==> config.mk <==
export PLATFORM = ihp-sg13g2
export DESIGN_NAME = pipe_hazard_ctrl
export DESIGN_NICKNAME = d
export VERILOG_FILES = /design/src/rtl/hazard_pkg.sv /design/src/rtl/hazard_cmp.sv /design/src/rtl/pipe_hazard_ctrl.sv
export SDC_FILE = /design/constraint.sdc
export NUM_CORES = 1
export LEC_CHECK = 0
export BUFFER_PORTS_ARGS = -buffer_cell sg13g2_buf_2
export CAP_MARGIN = 5
export CORE_AREA = 17 17 80 83
export DETAILED_ROUTE_END_ITERATION = 16
export DIE_AREA = 0 0 97 100
export PLACE_DENSITY_LB_ADDON = 0.2
export SETUP_SLACK_MARGIN = 0.3
export SLEW_MARGIN = 0
export SYNTH_ARGS = -nofsm -noshare
export SYNTH_HDL_FRONTEND = slang
export SYNTH_SLANG_ARGS = --single-unit
==> constraint.sdc <==
create_clock -name clk -period 2 [get_ports clk]
set_clock_uncertainty 0.15 [all_clocks]
set_input_delay 0.1 -clock clk [delete_from_list [all_inputs] [get_ports clk]]
set_output_delay 0.1 -clock clk [all_outputs]
set_load 0.005 [all_outputs]
==> src/rtl/hazard_pkg.sv <==
// hazard_pkg: shared types and constants for the load-use / branch hazard controller
package hazard_pkg;

    typedef enum logic {
        RUN   = 1'b0,
        STALL = 1'b1
    } state_t;

    localparam logic [4:0] XZR_REG       = 5'd31;
    localparam int         LU_STALL_MIN  = 1;
    localparam int         LU_STALL_MAX  = 3;

endpackage

==> src/rtl/hazard_cmp.sv <==
// hazard_cmp: combinational load-use hazard detect between ID sources and EX load destination
// Ports:
//   valid_ID               ID holds a real instruction
//   rn_ID, rm_ID           ID source registers
//   rn_used_ID, rm_used_ID source actually read
//   rd_EX                  EX destination register
//   lw_EX                  EX instruction is a load
//   hazard                 ID must wait for the EX load result
module hazard_cmp
    import hazard_pkg::*;
(
    input  logic       valid_ID,
    input  logic [4:0] rn_ID,
    input  logic [4:0] rm_ID,
    input  logic       rn_used_ID,
    input  logic       rm_used_ID,
    input  logic [4:0] rd_EX,
    input  logic       lw_EX,
    output logic       hazard
);

    logic w_rn_hit;
    logic w_rm_hit;

    assign w_rn_hit = rn_used_ID && (rn_ID == rd_EX);
    assign w_rm_hit = rm_used_ID && (rm_ID == rd_EX);
    // XZR reads as zero, so a load "into" it never produces a value to wait for
    assign hazard   = valid_ID && lw_EX && (rd_EX != XZR_REG) && (w_rn_hit || w_rm_hit);

endmodule

==> src/rtl/pipe_hazard_ctrl.sv <==
// pipe_hazard_ctrl: load-use stall and taken-branch flush control for a 5-stage pipeline
// Parameter LU_STALL_CYCLES (1..3): bubbles inserted per load-use hazard.
// Optional macro HAZ_PERF_CNT_EN adds saturating stall_count / flush_count outputs.
// Ports:
//   clk, reset             clock, synchronous active-high reset
//   valid_ID, rn_ID, rm_ID, rn_used_ID, rm_used_ID   ID-stage operand info
//   rd_EX, lw_EX           EX-stage load destination
//   branch_taken_EX        EX resolved a taken branch this cycle
//   pc_hold, if_id_hold    freeze PC and IF/ID
//   if_id_flush            IF/ID loads a NOP
//   id_ex_bubble           ID/EX loads all-zero controls
//   stall_count, flush_count   (HAZ_PERF_CNT_EN only) event counters
module pipe_hazard_ctrl
    import hazard_pkg::*;
#(
    parameter int LU_STALL_CYCLES = 1
) (
    input  logic       clk,
    input  logic       reset,
    input  logic       valid_ID,
    input  logic [4:0] rn_ID,
    input  logic [4:0] rm_ID,
    input  logic       rn_used_ID,
    input  logic       rm_used_ID,
    input  logic [4:0] rd_EX,
    input  logic       lw_EX,
    input  logic       branch_taken_EX,
    output logic       pc_hold,
    output logic       if_id_hold,
    output logic       if_id_flush,
    output logic       id_ex_bubble
`ifdef HAZ_PERF_CNT_EN
    ,
    output logic [31:0] stall_count,
    output logic [31:0] flush_count
`endif
);

    if (LU_STALL_CYCLES < LU_STALL_MIN || LU_STALL_CYCLES > LU_STALL_MAX) begin : g_bad_param
        $error("LU_STALL_CYCLES out of range");
    end

    // the first bubble is issued from RUN, so STALL only covers the remainder
    localparam logic [1:0] STALL_INIT = 2'(LU_STALL_CYCLES - 1);

    state_t     r_state;
    logic [1:0] r_cnt;
    logic       w_hazard;
    logic       w_run;
    logic       w_stall;
    logic       w_flush;

    hazard_cmp u_cmp (
        .valid_ID   (valid_ID),
        .rn_ID      (rn_ID),
        .rm_ID      (rm_ID),
        .rn_used_ID (rn_used_ID),
        .rm_used_ID (rm_used_ID),
        .rd_EX      (rd_EX),
        .lw_EX      (lw_EX),
        .hazard     (w_hazard)
    );

    // a taken branch kills the held ID instruction anyway, so it overrides any stall
    assign w_run        = !reset && !branch_taken_EX;
    assign w_stall      = w_run && ((r_state == STALL) || w_hazard);
    assign w_flush      = !reset && branch_taken_EX;
    assign pc_hold      = w_stall;
    assign if_id_hold   = w_stall;
    assign if_id_flush  = w_flush;
    assign id_ex_bubble = w_stall || w_flush;

    always_ff @(posedge clk) begin
        if (reset || branch_taken_EX) begin
            r_state <= RUN;
            r_cnt   <= 2'd0;
        end else if (r_state == STALL) begin
            r_cnt   <= r_cnt - 2'd1;
            r_state <= (r_cnt == 2'd1) ? RUN : STALL;
        end else if (w_hazard && STALL_INIT != 2'd0) begin
            r_state <= STALL;
            r_cnt   <= STALL_INIT;
        end
    end

`ifdef HAZ_PERF_CNT_EN
    logic [31:0] r_stall_cnt;
    logic [31:0] r_flush_cnt;

    always_ff @(posedge clk) begin
        if (reset) begin
            r_stall_cnt <= '0;
            r_flush_cnt <= '0;
        end else begin
            if (w_stall && r_stall_cnt != '1) r_stall_cnt <= r_stall_cnt + 32'd1;
            if (w_flush && r_flush_cnt != '1) r_flush_cnt <= r_flush_cnt + 32'd1;
        end
    end

    assign stall_count = r_stall_cnt;
    assign flush_count = r_flush_cnt;
`endif

endmodule

* Word-level counts from Yosys, hierarchy flattened
Cells that the tools add are included.
Storage, ports and cells: register bits 3, latch bits 0, bits in writable memories 0, ROM bits 0, input bits 22, word-level logic and storage cells 24, memories 0
Cells by class: add/subtract/negate cells 1, $mul 0, div/mod/pow operators 0, magnitude comparators 0, eq/ne operators 4, shift operators 0, muxes and demuxes 1, bitwise logic cells 1, reductions and logical operators 15
Operators by type and width (count):
- == test 5 bit | 2
- logical AND 1 bit | 8
- inequality test 5 bit, second input constant | 1
- logical OR 1 bit | 4
- == test 2 x 1 -> 1 bit, second input constant | 1
- zero test 1 bit | 2
- OR reduction 2 bit | 1
- subtractor 2 x 1 -> 2 bit, second input constant | 1
- two-way mux 1 bit | 1
- inverter 1 bit | 1

* Logic depth before layout (Yosys ltp)
Gate-level depths: netlist of run 1.
word-level depth 7, gate-level depth with buffers 5, depth with buffers taken out 4

* By module
A second synthesis of run 1 with hierarchy kept.
Second synthesis, totals: cell total of the unflattened synthesis 35, area, all modules 515.3 um^2
Modules (own cells, without submodules):
- pipe_hazard_ctrl | instances 1, cells an instance 18, area an instance 292.1 um^2
- hazard_cmp | instances 1, cells an instance 17, area an instance 223.2 um^2

* Least setup slack after synthesis of run 1
Ideal clock, no wire load.
kind input port to output port, from input port rd_EX[1], to output port pc_hold, arrival 0.659 ns, path slack 1.091 ns, cell stages on the path 5, path through xor2_1 -> nor4_2 -> a22oi_1 -> o21ai_1 -> buf_1
On the way: word-level cells in the longest chain between the ends 6, elaborated cells between the ends (all ways) 10, classes of those cells eq/ne: 3; reduce/logical: 7
RTL lines:
- start, declared | line pipe_hazard_ctrl.sv:25 | input logic [4:0] rd_EX,
- == test 5 bit (on tied branches) | line hazard_cmp.sv:25, hazard_cmp.sv:26
- logical AND 1 bit (on tied branches) | line hazard_cmp.sv:25, hazard_cmp.sv:26
- logical OR 1 bit | line hazard_cmp.sv:28 | assign hazard = valid_ID && lw_EX && (rd_EX != XZR_REG) && (w_rn_hit || w_rm_hit);
- logical AND 1 bit * | line hazard_cmp.sv:28
- logical OR 1 bit * | line pipe_hazard_ctrl.sv:66 | assign w_stall = w_run && ((r_state == STALL) || w_hazard);
- logical AND 1 bit * | line pipe_hazard_ctrl.sv:66
- end, declared | line pipe_hazard_ctrl.sv:28 | output logic pc_hold,
Mark *: on every way between the ends. The rest lies on a longest branch, timed or not.

* Worst setup path in the final report of run 1
from input port rd_EX[0], to output port if_id_hold
On the way: word-level cells in the longest chain between the ends 6, elaborated cells between the ends (all ways) 10, classes of those cells eq/ne: 3; reduce/logical: 7
RTL lines:
- == test 5 bit (on tied branches) | line hazard_cmp.sv:25, hazard_cmp.sv:26
- logical AND 1 bit (on tied branches) | line hazard_cmp.sv:25, hazard_cmp.sv:26
- logical OR 1 bit | line hazard_cmp.sv:28
- logical AND 1 bit * | line hazard_cmp.sv:28
- logical OR 1 bit * | line pipe_hazard_ctrl.sv:66
- logical AND 1 bit * | line pipe_hazard_ctrl.sv:66
- end, declared | line pipe_hazard_ctrl.sv:29 | output logic if_id_hold,
Marked as above.

==> metrics.md, run 1 <==
| Metric | Value |
|---|---|
| Routed wire length | `1446 um` |
| Total GRT Usage | `~2.3%` |
| Via-to-Cell Ratio | `around 4.5` |
| Synth top area share | `between 20% and 30%` |
| Syn_area_per_cell | `approximately 14 um^2` |
| CTS Hold Buffers Added | `0` |
| H-tree levels | `1` |
| Crit path kind | `in -> out` |
| Final WS setup | `between 900 and 1000 ps` |
| Netlist cell types | `15` |
| Total CTS buffers | `3` |
| Slew at the pin closest to its max-slew limit | `about 150 ps` |
| Simple-Gate Fraction of Synth Area | `between 20% and 30%` |
| Width of the die | `between 90 and 100 um` |
| Half-perimeter wire length after detailed placement | `1298 um` |
| Max-fanout violation count | `0` |
| Initial DRC Count | `4` |
| Via count | `312` |
| Most frequent cells in the layout | `28 x buf_2, 9 x xor2_1, 4 x and2_1, 4 x nand2_1` |
| Tap cells | `0` |
| Die Height | `roughly 100 um` |
| Tmin final | `around 1000 ps` |
| Reg area | `roughly 150 um^2` |
| DRT Pass-1 Iters | `2` |
| Ports | `26` |
| CP max stage cell | `nor4_2` |
| Fin cells | `between 60 and 70` |
| Die footprint | `roughly 9700 um^2` |
| Register area share after synthesis | `26.56%` |
| IO Port Bufs | `25` |
| RePlAce Congestion | `0.5342` |
| Crit-path most repeated cell | `buf_2` |
| P&R area growth vs syn | `48.20%` |
| Filler instances | `around 290` |
| Starting Density | `between 10% and 20%` |
| Peak VDD IR | `approximately 320 uV` |
| Synthesized instance count | `39` |
| Setup TNS | `0 ps` |
| Combinational family with the most area after synthesis | `XOR/XNOR gates` |
| Fin nets | `between 90 and 100` |
| Synth Register Bits | `3` |
| CP Cell Sequence | `buf_2 > xor2_1 > nor4_2 > a22oi_1 > o21ai_1 > buf_2` |
| Fin. max-slew vios | `0` |
| Clock tree buffer depth | `2` |
| Worst slack at placement | `around 940 ps` |
| Antenna Cells | `0` |
| Crit start category | `primary input` |
| Hold Crit Class | `in -> reg` |
| Ys Warns | `1` |
| Avg WL per Cell | `about 21 um` |
| Fin crit share | `approximately 52%` |
| Area leader, netlist | `dfrbpq_1` |
| Buf/Inv on CP | `2` |
| Post-CTS resize count | `0` |
| Footprint of the multi-input gates | `roughly 380 um^2` |
| Fin. Hold Viols | `0` |
| Vias in the first global route | `380` |
| Worst-path clk slew | `30 ps` |
| CP required | `around 1800 ps` |
| GR Overflow Total | `0` |
| Crit-path max cell delay | `around 140 ps` |
| Rows | `16` |
| CP endpoint kind | `primary output` |
| Largest net degree at the start of global routing | `5` |
| CP arrival | `~790 ps` |
| First-pass GRT wire length | `~2200 um` |
| XOR/XNOR Fraction of Synth Area | `a little under a third` |
| Max Cap Viol | `0` |
| Slew margin rel. | `roughly 94%` |
| Crit-path leading delay family | `compound AO/OA/AOI/OAI gates` |
| Layout cell share with drive strength beyond 1 | `between 40% and 50%` |
| Critical path fanouts, max | `3` |
| # DRC | `0` |
| CTS tree | `built` |
| # clock sinks | `3` |
| Placed insts | `65` |
| Post-synthesis compound-gate area fraction | `between 10% and 20%` |
| Commonest non-fill, non-tap cell in the layout | `buf_2` |
| Setup-failing EPs final | `0` |
| PD cells | `roughly 210 nW/um^2` |
| Initial antenna violation count | `0` |
| Fmax | `between 0.9 and 1 GHz` |
| Status | `finished clean` |
| CTS root buffer | `buf_2` |
| Clock Latency Late Sink | `140 ps` |
| Leakage power | `approximately 180 nW` |
| Post-CTS setup buffers | `0` |
| RSZ-0062 raised after global routing | `no` |
| Core box area | `roughly 3800 um^2` |
| Mux cell area share after synthesis | `0%` |
| R2R Setup Slk | `around 1200 ps` |
| Synthesized cell area | `roughly 550 um^2` |
| Top post-synthesis cells by area | `dfrbpq_1 27%, xor2_1 24%, nor4_2 7.9%, xnor2_1 7.9%, and2_1 6.6%` |
| Detail Route Antenna Nets | `0` |
==> final timing paths <==
kind              cells after the start                   from                    end
setup / recovery                      6               rd_EX[0]             if_id_hold
hold / removal                        3                  reset  r_cnt[0]$_SDFFE_PP0P_
setup reg to reg                      3     r_state$_SDFF_PP0_  r_cnt[1]$_SDFFE_PP0P_
hold reg to reg                       1  r_cnt[0]$_SDFFE_PP0P_     r_state$_SDFF_PP0_
==> routing by layer <==
layer   routed length (um)  track usage (%)  up-vias
Metal5                   0                0        -
Metal4                   0                0        0
Metal1                   -                -      185
Metal2                 755            4.901      127
Metal3                 691            4.292        0
==> flip-flops by register name (all words and copies together), names as in the netlist <==
name and flops:
r_cnt 2, r_state 1
==> layout make-up <==
cell class | instances | share of cell area, %
Sequential cell | 3 | 17.92
Multi-Input combinational cell | 32 | 46.46
Clock inverter | 1 | 0.6637
Timing Repair Buffer | 25 | 27.65
Clock buffer | 3 | 3.319
Inverter | 2 | 1.327
Tie cell | 3 | 2.655
==> power breakdown <==
| group | internal, mW | switching [mW] | total, mW |
|---|---|---|---|
| Sequential | 0.0812 | 0 | 0.0812 |
| Combinational | 0.0216 | 0.0162 | 0.0378 |
| Clock | 0.0307 | 0.0197 | 0.0506 |
| Total | 0.133 | 0.0358 | 0.169 |
==> cell usage after synthesis (all sizes together) <==
cell and instances:
a22oi 1, nor4 2, and4 1, o21ai 3, xnor2 3, nor2 1
dfrbpq 3, and2 4, inv 2, buf 1, xor2 9, nand2 4
tiehi 1, a21oi 2, nor2b 2
==> per-stage QoR <==
| step | power, mW | cell area, um^2 | hold WS (ps) | utilization, % |
|---|---|---|---|---|
| 2_1_floorplan | 0.09901 | 567.9 | 75.01 | - |
| 3_3_place_gp | 0.1198 | 787.5 | 153.1 | 20.87 |
| 3_5_place_dp | 0.1200 | 787.5 | 139.6 | 20.87 |
| 4_1_cts | 0.1718 | 820.1 | 43.33 | 21.73 |
| 5_1_grt | 0.1825 | 820.1 | 51.97 | 21.73 |
| 6_report | 0.1695 | 820.1 | 43.55 | 21.73 |
==> worst reg2reg max path, stage delays in order, from the launching register on <==
cell and delay [ps]:
dfrbpq_1 220, nor2b_1 130, xnor2_1 100, and2_1 90
==> kinds of logic after synthesis <==
logic type / count (synthesis)
xor+xnor: 12
compound gates: 6
other cells: 1
buf+inv: 3
flops: 3
simple gates: 14
(Power assumes the default switching activity.)
==> inputs of run 2 (changes only) <==
--- a/config.mk
+++ b/config.mk
@@ -5,6 +5,7 @@
 export SDC_FILE = /design/constraint.sdc
 export NUM_CORES = 1
 export LEC_CHECK = 0
+export ABC_AREA = 1
 export BUFFER_PORTS_ARGS = -buffer_cell sg13g2_buf_2
 export CAP_MARGIN = 5
 export CORE_AREA = 17 17 80 83
==> constraint.sdc (replaced) <==
create_clock -name clk -period 0.86 [get_ports clk]
set_clock_uncertainty 0.15 [all_clocks]
set_input_delay 0.043 -clock clk [delete_from_list [all_inputs] [get_ports clk]]
set_output_delay 0.043 -clock clk [all_outputs]
set_load 0.005 [all_outputs]
==> run 2 against run 1 <==
  * Setup slack lost 880 ps
  * Final cell count rose by 42%
  * Hold slack got worse by 1.5 ps
  * Wire length up 30%
  * First-iteration DRC count grew to 4.0 times the previous value
  * Highest routed layer unchanged
  * Count of clock-buffer cells in the layout unchanged
==> metrics.md, run 2 <==
| Metric | Value |
|---|---|
| Top post-synthesis cells by area | `dfrbpq_1 22%, nand2_1 15%, xor2_1 8.8%, nand2_2 8.3%, nor2_1 7.7% (was dfrbpq_1 27%, xor2_1 24%, nor4_2 7.9%, xnor2_1 7.9%, and2_1 6.6%)` |
| Hold Path Stages | `5 (was 3)` |
| Synthesized instance count | `63 (was 39)` |
| Status | `finished clean (unchanged)` |
| Die Height | `100 um (unchanged)` |
| # DRC | `0 (unchanged)` |
| Top flop regs | `r_cnt: 2 flops, r_state: 1 flops (unchanged)` |
| DRT Pass-1 Iters | `2 (unchanged)` |
| Crit-path max cell delay | `100 ps (was 140 ps)` |
| Area leader, netlist | `dfrbpq_1 (unchanged)` |
| Avg WL per Cell | `19.21 um (was 20.96 um)` |
| Antenna Cells | `0 (unchanged)` |
| Peak VDD IR | `780.6 uV (was 322.5 uV)` |
| Main synth FF type | `dfrbpq_1 (unchanged)` |
| CTS Hold Buffers Added | `0 (unchanged)` |
| Ports | `26 (unchanged)` |
| Routed wire length | `1883 um (was 1446 um)` |
| Wire length on Metal3 | `548 um (was 691 um)` |
| Syn_area_per_cell | `10.43 um^2 (was 14.19 um^2)` |
| CP endpoint kind | `primary output (unchanged)` |
| Metal4 routed WL | `0 um (unchanged)` |
| Clock tree buffer depth | `2 (unchanged)` |
| Most frequent cells in the layout | `22 x buf_2, 16 x nand2_2, 6 x nor2_2 (was 28 x buf_2, 9 x xor2_1, 4 x and2_1, 4 x nand2_1)` |
| Fin. max-slew vios | `0 (unchanged)` |
| Register area share after synthesis | `22.38% (was 26.56%)` |
| Critical path fanouts, max | `2 (was 3)` |
| CP Cell Sequence | `buf_2 > xor2_1 > nor2_2 > nand3_1 > nand2_1 > nand2_2 > nand3_1 > buf_2 (was buf_2 > xor2_1 > nor4_2 > a22oi_1 > o21ai_1 > buf_2)` |
| Hold WS | `42.01 ps (was 43.55 ps)` |
| CTS root buffer | `buf_2 (unchanged)` |
| Via count | `413 (was 312)` |
| Width of the die | `97 um (unchanged)` |
| Filler instances | `269 (was 285)` |
| Largest net degree at the start of global routing | `6 (was 5)` |
| Tmin final | `approximately 780 ps` |
| Starting Density | `17.40% (was 14.66%)` |
| Slew at the pin closest to its max-slew limit | `82.43 ps (was 148.6 ps)` |
| RSZ-0062 raised after global routing | `yes (was no)` |
| Most frequent cells after synthesis | `14 x nand2_1, 7 x nor2_1 (was 9 x xor2_1, 4 x and2_1, 4 x nand2_1)` |
| Initial DRC Count | `16 (was 4)` |
| CP required | `670 ps (was 1750 ps)` |
| GR Overflow Total | `0 (unchanged)` |
| CTS tree | `built (unchanged)` |
| Total CTS buffers | `3 (unchanged)` |
| IO Port Bufs | `25 (unchanged)` |
| Crit path kind | `in -> out (unchanged)` |
| Metal2 WL | `1334 um (was 755 um)` |
| Vias in the first global route | `470 (was 380)` |
| Worst-path clk slew | `30 ps (about the same)` |
| H-tree levels | `1 (unchanged)` |
| Detail Route Antenna Nets | `0 (unchanged)` |
| Initial antenna violation count | `0 (unchanged)` |
| Finished Core Util | `32.84% (was 21.73%)` |
| Leakage power | `166.5 nW (was 184.9 nW)` |
| Cells on worst reg2reg path | `4 (was 3)` |
| CP max stage cell | `xor2_1 (was nor4_2)` |
| Core box area | `3774 um^2 (unchanged)` |
| PD cells | `369.3 nW/um^2 (was 206.7 nW/um^2)` |
| Most frequent cell after synthesis | `nand2_1 (was xor2_1)` |
| CP arrival | `590 ps (was 790 ps)` |
| Commonest non-fill, non-tap cell in the layout | `buf_2 (unchanged)` |
| Final WS setup | `76.56 ps (was 959.2 ps)` |
| Biggest register | `r_cnt (unchanged)` |
| Synth Register Bits | `3 (unchanged)` |
| Switching pwr | `0.1003 mW (was 0.03582 mW)` |
| Die footprint | `9700 um^2 (unchanged)` |
| Pint | `0.3571 mW (was 0.1335 mW)` |
| Worst slack at placement | `21.26 ps (was 939.2 ps)` |
| Crit start category | `primary input (unchanged)` |
| Hold Crit Class | `in -> reg (unchanged)` |
| Max Cap Viol | `0 (unchanged)` |
| Crit-path leading delay family | `simple AND/OR/NAND/NOR gates (was compound AO/OA/AOI/OAI gates)` |
| Max-fanout violation count | `0 (unchanged)` |
| Tap cells | `0 (unchanged)` |
| Fin nets | `121 (was 92)` |
| Total power | `0.4576 mW (was 0.1695 mW)` |
| Fin. Hold Viols | `0 (unchanged)` |
| Synthesized cell area | `656.8 um^2 (was 553.4 um^2)` |
| Clock share of power | `25.0% (was 29.8%)` |
| RePlAce Congestion | `0.4901 (was 0.5342)` |
| Slew margin rel. | `96.71% (was 94.07%)` |
| Fmax | `1.276 GHz` |
| Seq pwr share | `41.4% (was 47.9%)` |
| # clock sinks | `3 (unchanged)` |
| P&R area growth vs syn | `88.67% (was 48.20%)` |
| Max reg flops | `2 (unchanged)` |
| Logic pwr share | `33.6% (was 22.3%)` |
| Clock Latency Late Sink | `130 ps (was 140 ps)` |
| Netlist cell types | `17 (was 15)` |
| Total GRT Usage | `2.764% (was 2.284%)` |
| Setup-failing EPs final | `0 (unchanged)` |
| Buf/Inv on CP | `2 (unchanged)` |
| Fin crit share | `between 90% and 100%` |
| Sw frac | `21.92% (was 21.13%)` |
| Half-perimeter wire length after detailed placement | `1510 um (was 1298 um)` |
| Ys Warns | `1 (unchanged)` |
| Synth top area share | `22.38% (was 26.56%)` |
| Via-to-Cell Ratio | `4.214 (was 4.522)` |
| Setup TNS | `0 ps (unchanged)` |
| Top sig layer | `Metal3 (unchanged)` |
| Crit path depth | `8 (was 6)` |
| Layout cell share with drive strength beyond 1 | `67.35% (was 44.93%)` |
| Rows | `16 (unchanged)` |
| First-pass GRT wire length | `2880 um (was 2246 um)` |
[run 2: cell count changes after synthesis, moves of 2 or more]
cell      change
and2_1        -4
inv_1         +3
inv_2         +5
nand2_1      +10
nand2_2       +5
nand2b_1      +4
nand3_1       +5
nor2_1        +6
nor4_2        -2
o21ai_1       -2
xnor2_1       -3
xor2_1        -5
[run 2: worst register-to-register path, stage delays in order, from the launching register on]
cell,delay (ps)
dfrbpq_2,190
buf_1,80
nand2b_2,70
o21ai_1,90
a21oi_1,40
[run 2: repair_timing]
item,CTS,global route
endpoints found under the hold margin,0,0
setup buffers,2,2
pin swaps,10,15
gates resized for setup,17,23
setup endpoints to repair,6,6
[run 2: area by class of cell]
class / instances / area, um^2 / share of cell area [%]
clock buffer: 3 / 27.22 / 2.196
clock inverter: 1 / 5.443 / 0.4392
inverter: 11 / 79.83 / 6.442
multi-input combinational: 47 / 506.2 / 40.85
sequential: 3 / 150.6 / 12.15
tie: 3 / 21.77 / 1.757
timing repair buffer: 30 / 448.2 / 36.16
[run 2: power groups by stage]
stage / clock network, mW / logic [mW] / registers, mW
after floorplan: 0 / 0.0445 / 0.191
after global placement: 0 / 0.0984 / 0.191
after detailed placement: 0 / 0.0983 / 0.191
after CTS: 0.116 / 0.122 / 0.189
after global routing: 0.132 / 0.166 / 0.189
final: 0.114 / 0.154 / 0.189
[run 2: logic make-up after synthesis]
logic type	after synthesis	synth area share, %
xor gates and xnor gates	4	8.840
AOI/OAI and AO/OA	4	5.525
and+or+nand+nor	39	49.72
other	1	1.105
DFF	3	22.38
buffers and inverters	12	12.43
[run 2: worst paths after layout]
check	startpoint	endpoint	slack, ps
max	rn_ID[0]	id_ex_bubble	80
min	reset	r_cnt[0]$_SDFFE_PP0P_	40
max reg2reg	r_state$_SDFF_PP0_	r_cnt[1]$_SDFFE_PP0P_	120
min reg2reg	r_cnt[1]$_SDFFE_PP0P_	r_state$_SDFF_PP0_	170
[run 2: layer usage]
metal | up-vias | GRT usage [%]
Metal4 | 0 | 0
Metal3 | 0 | 3.266
Metal2 | 157 | 8.631
Metal5 | - | 0
Metal1 | 256 | -
[run 2: stage by stage]
step | area (um^2) | cells
2_1_floorplan | 671.3 | 65
5_1_grt | 1239 | 98
6_report | 1239 | 98
3_5_place_dp | 898.1 | 90
4_1_cts | 1056 | 96
3_3_place_gp | 898.1 | 90
==> inputs of run 3 (changes only) <==
--- a/config.mk
+++ b/config.mk
@@ -11,7 +11,6 @@
 export CORE_AREA = 17 17 80 83
 export DETAILED_ROUTE_END_ITERATION = 16
 export DIE_AREA = 0 0 97 100
-export PLACE_DENSITY_LB_ADDON = 0.2
 export SETUP_SLACK_MARGIN = 0.3
 export SLEW_MARGIN = 0
 export SYNTH_ARGS = -nofsm -noshare
==> run 3 against run 2 <==
  * The flow now finishes with violations (negative hold slack)
  * Register-to-register slack is essentially flat
  * Wire length down 6.3%
  * Critical endpoint unchanged
  * Setup slack worse by 7.2 ps
  * Critical path depth grew 2
  * Count of clock-buffer cells in the layout did not move
  * Non-clock buffer count unchanged
  * Critical path type unchanged
==> metrics.md, run 3 (synthesis gave the netlist of run 2 again) <==
| Metric | Value |
|---|---|
| Setup-failing EPs final | `0 (unchanged)` |
| # clock sinks | `3 (unchanged)` |
| GR Overflow Total | `0 (unchanged)` |
| CP max stage cell | `buf_4 (was xor2_1)` |
| Width of the die | `97 um (unchanged)` |
| Slew at the pin closest to its max-slew limit | `100.1 ps (was 82.43 ps)` |
| CP Cell Sequence | `buf_4 > inv_2 > nand2_2 > nand2_2 > nor2_2 > nand3_1 > nand2_1 > nand2_2 > nand3_1 > buf_2 (was buf_2 > xor2_1 > nor2_2 > nand3_1 > nand2_1 > nand2_2 > nand3_1 > buf_2)` |
| Fin. max-slew vios | `0 (unchanged)` |
| P&R area growth vs syn | `77.35% (was 88.67%)` |
| Buf/Inv on CP | `3 (was 2)` |
| Fin crit share | `91.93% (was 91.10%)` |
| Rows | `16 (unchanged)` |
| Most frequent cells in the layout | `21 x buf_2, 11 x nand2_2, 8 x nand2_1 (was 22 x buf_2, 16 x nand2_2, 6 x nor2_2)` |
| Starting Density | `17.40% (unchanged)` |
| Clock Latency Late Sink | `140 ps (was 130 ps)` |
| Metal4 routed WL | `0 um (unchanged)` |
| Antenna Cells | `0 (unchanged)` |
| Total CTS buffers | `3 (unchanged)` |
| Max Cap Viol | `0 (unchanged)` |
| Failing checks | `negative hold slack` |
| DRT Pass-1 Iters | `2 (unchanged)` |
| Logic pwr share | `30.4% (was 33.6%)` |
| Die Height | `100 um (unchanged)` |
| Status | `finished, violations left (was finished clean)` |
| Switching pwr | `0.09968 mW (was 0.1003 mW)` |
| Via count | `408 (was 413)` |
| Core box area | `3774 um^2 (unchanged)` |
| Tmin final | `790.6 ps (was 783.4 ps)` |
| RePlAce Congestion | `0.5275 (was 0.4901)` |
| RSZ-0062 raised after global routing | `yes (unchanged)` |
| Top flop regs | `r_cnt: 2 flops, r_state: 1 flops (unchanged)` |
| Sw frac | `22.34% (was 21.92%)` |
| Crit-path max cell delay | `80 ps (was 100 ps)` |
| Fin. Hold Viols | `2 (was 0)` |
| Avg WL per Cell | `18.01 um (was 19.21 um)` |
| CTS tree | `built (unchanged)` |
| Ports | `26 (unchanged)` |
| # DRC | `0 (unchanged)` |
| Pint | `0.3464 mW (was 0.3571 mW)` |
| Setup TNS | `0 ps (unchanged)` |
| Max-fanout violation count | `0 (unchanged)` |
| Max reg flops | `2 (unchanged)` |
| CP endpoint kind | `primary output (unchanged)` |
| Slew margin rel. | `96.01% (was 96.71%)` |
| Placed insts | `89 (was 90)` |
| Tap cells | `0 (unchanged)` |
| Initial antenna violation count | `0 (unchanged)` |
| Crit start category | `primary input (unchanged)` |
| Commonest non-fill, non-tap cell in the layout | `buf_2 (unchanged)` |
| Clock share of power | `27.2% (was 25.0%)` |
| Half-perimeter wire length after detailed placement | `1478 um (was 1510 um)` |
| First-pass GRT wire length | `2599 um (was 2880 um)` |
| Largest net degree at the start of global routing | `6 (unchanged)` |
| H-tree levels | `1 (unchanged)` |
| IO Port Bufs | `25 (unchanged)` |
| Peak VDD IR | `940.2 uV (was 780.6 uV)` |
| Initial DRC Count | `9 (was 16)` |
| Fmax | `1.265 GHz (was 1.276 GHz)` |
| Crit path kind | `in -> out (unchanged)` |
| Worst-path clk slew | `30 ps (about the same)` |
| Metal2 WL | `1179 um (was 1334 um)` |
| Seq pwr share | `42.4% (was 41.4%)` |
| CP required | `670 ps (about the same)` |
| Fin cells | `98 (unchanged)` |
| Total GRT Usage | `2.686% (was 2.764%)` |
| Top sig layer | `Metal3 (unchanged)` |
| Hold WS | `-42.22 ps (was 42.01 ps)` |
| Clock tree buffer depth | `2 (unchanged)` |
| Vias in the first global route | `439 (was 470)` |
| Crit-path most repeated cell | `nand2_2` |
| CTS root buffer | `buf_2 (unchanged)` |
| PD cells | `383.1 nW/um^2 (was 369.3 nW/um^2)` |
| Layout cell share with drive strength beyond 1 | `57.14% (was 67.35%)` |
| Die footprint | `9700 um^2 (unchanged)` |
| Wire length on Metal3 | `585 um (was 548 um)` |
| Routed wire length | `1765 um (was 1883 um)` |
| Hold Crit Class | `in -> reg (unchanged)` |
| Via-to-Cell Ratio | `4.163 (was 4.214)` |
| Critical path fanouts, max | `5 (was 2)` |
| Leakage power | `171.6 nW (was 166.5 nW)` |
| Fin nets | `121 (unchanged)` |
| Biggest register | `r_cnt (unchanged)` |
| CP arrival | `600 ps (was 590 ps)` |
| Crit-path leading delay family | `simple AND/OR/NAND/NOR gates (unchanged)` |
| Detail Route Antenna Nets | `0 (unchanged)` |
[run 3: worst paths after layout]
check	from	endpoint	slack (ps)	depth (start not counted)
setup / recovery	rd_EX[4]	id_ex_bubble	70	10
hold / removal	reset	r_cnt[0]$_SDFFE_PP0P_	-40	4
setup reg to reg	r_state$_SDFF_PP0_	r_cnt[1]$_SDFFE_PP0P_	120	4
hold reg to reg	r_cnt[1]$_SDFFE_PP0P_	r_state$_SDFF_PP0_	190	2
[run 3: repair_timing]
action,in CTS,in global routing
resized for setup,16,10
hold endpoints to repair,2,2
pin swaps,11,7
cloned,0,0
endpoints found under the setup margin,6,6
setup buffers,2,3
[run 3: power by group through the flow]
stage          combinational [mW]  clock (mW)  sequential (mW)
2_1_floorplan              0.0445           0            0.191
3_3_place_gp               0.0953           0            0.191
3_5_place_dp               0.0960           0            0.191
4_1_cts                     0.123       0.125            0.189
5_1_grt                     0.148       0.144            0.189
6_report                    0.136       0.121            0.189
[run 3: routing by layer]
layer | global-route usage, % | vias up
Metal4 | 0 | 0
Metal1 | - | 255
Metal5 | 0 | -
Metal2 | 8.418 | 153
Metal3 | 3.152 | 0
[run 3: final cells by class]
cell class	instances	area, um^2
clock inverters	1	5.443
inverters	11	76.20
repair buffers	30	415.5
multi-input cells	47	468.1
fillers	267	2609
flip-flops and latches	3	150.6
clock buffers	3	27.22
tie cells	3	21.77
[run 3: worst register-to-register path, delay by kind of cell, from the launching register on]
kind                   cells  stage delay, ps
AOI/OAI and AO/OA          2             140
buffers and inverters      1              80
DFF                        1             190
and+or+nand+nor            1              50
[run 3: stage by stage]
stage	power [mW]	area, um^2	worst slack, ps	util, %
2_1_floorplan	0.2351	671.3	189.5	-
3_3_place_gp	0.2858	890.9	31.61	23.61
3_5_place_dp	0.2866	890.9	48.16	23.61
4_1_cts	0.4371	1078	61.12	28.56
5_1_grt	0.4800	1165	-7.156	30.87
6_report	0.4463	1165	69.39	30.87
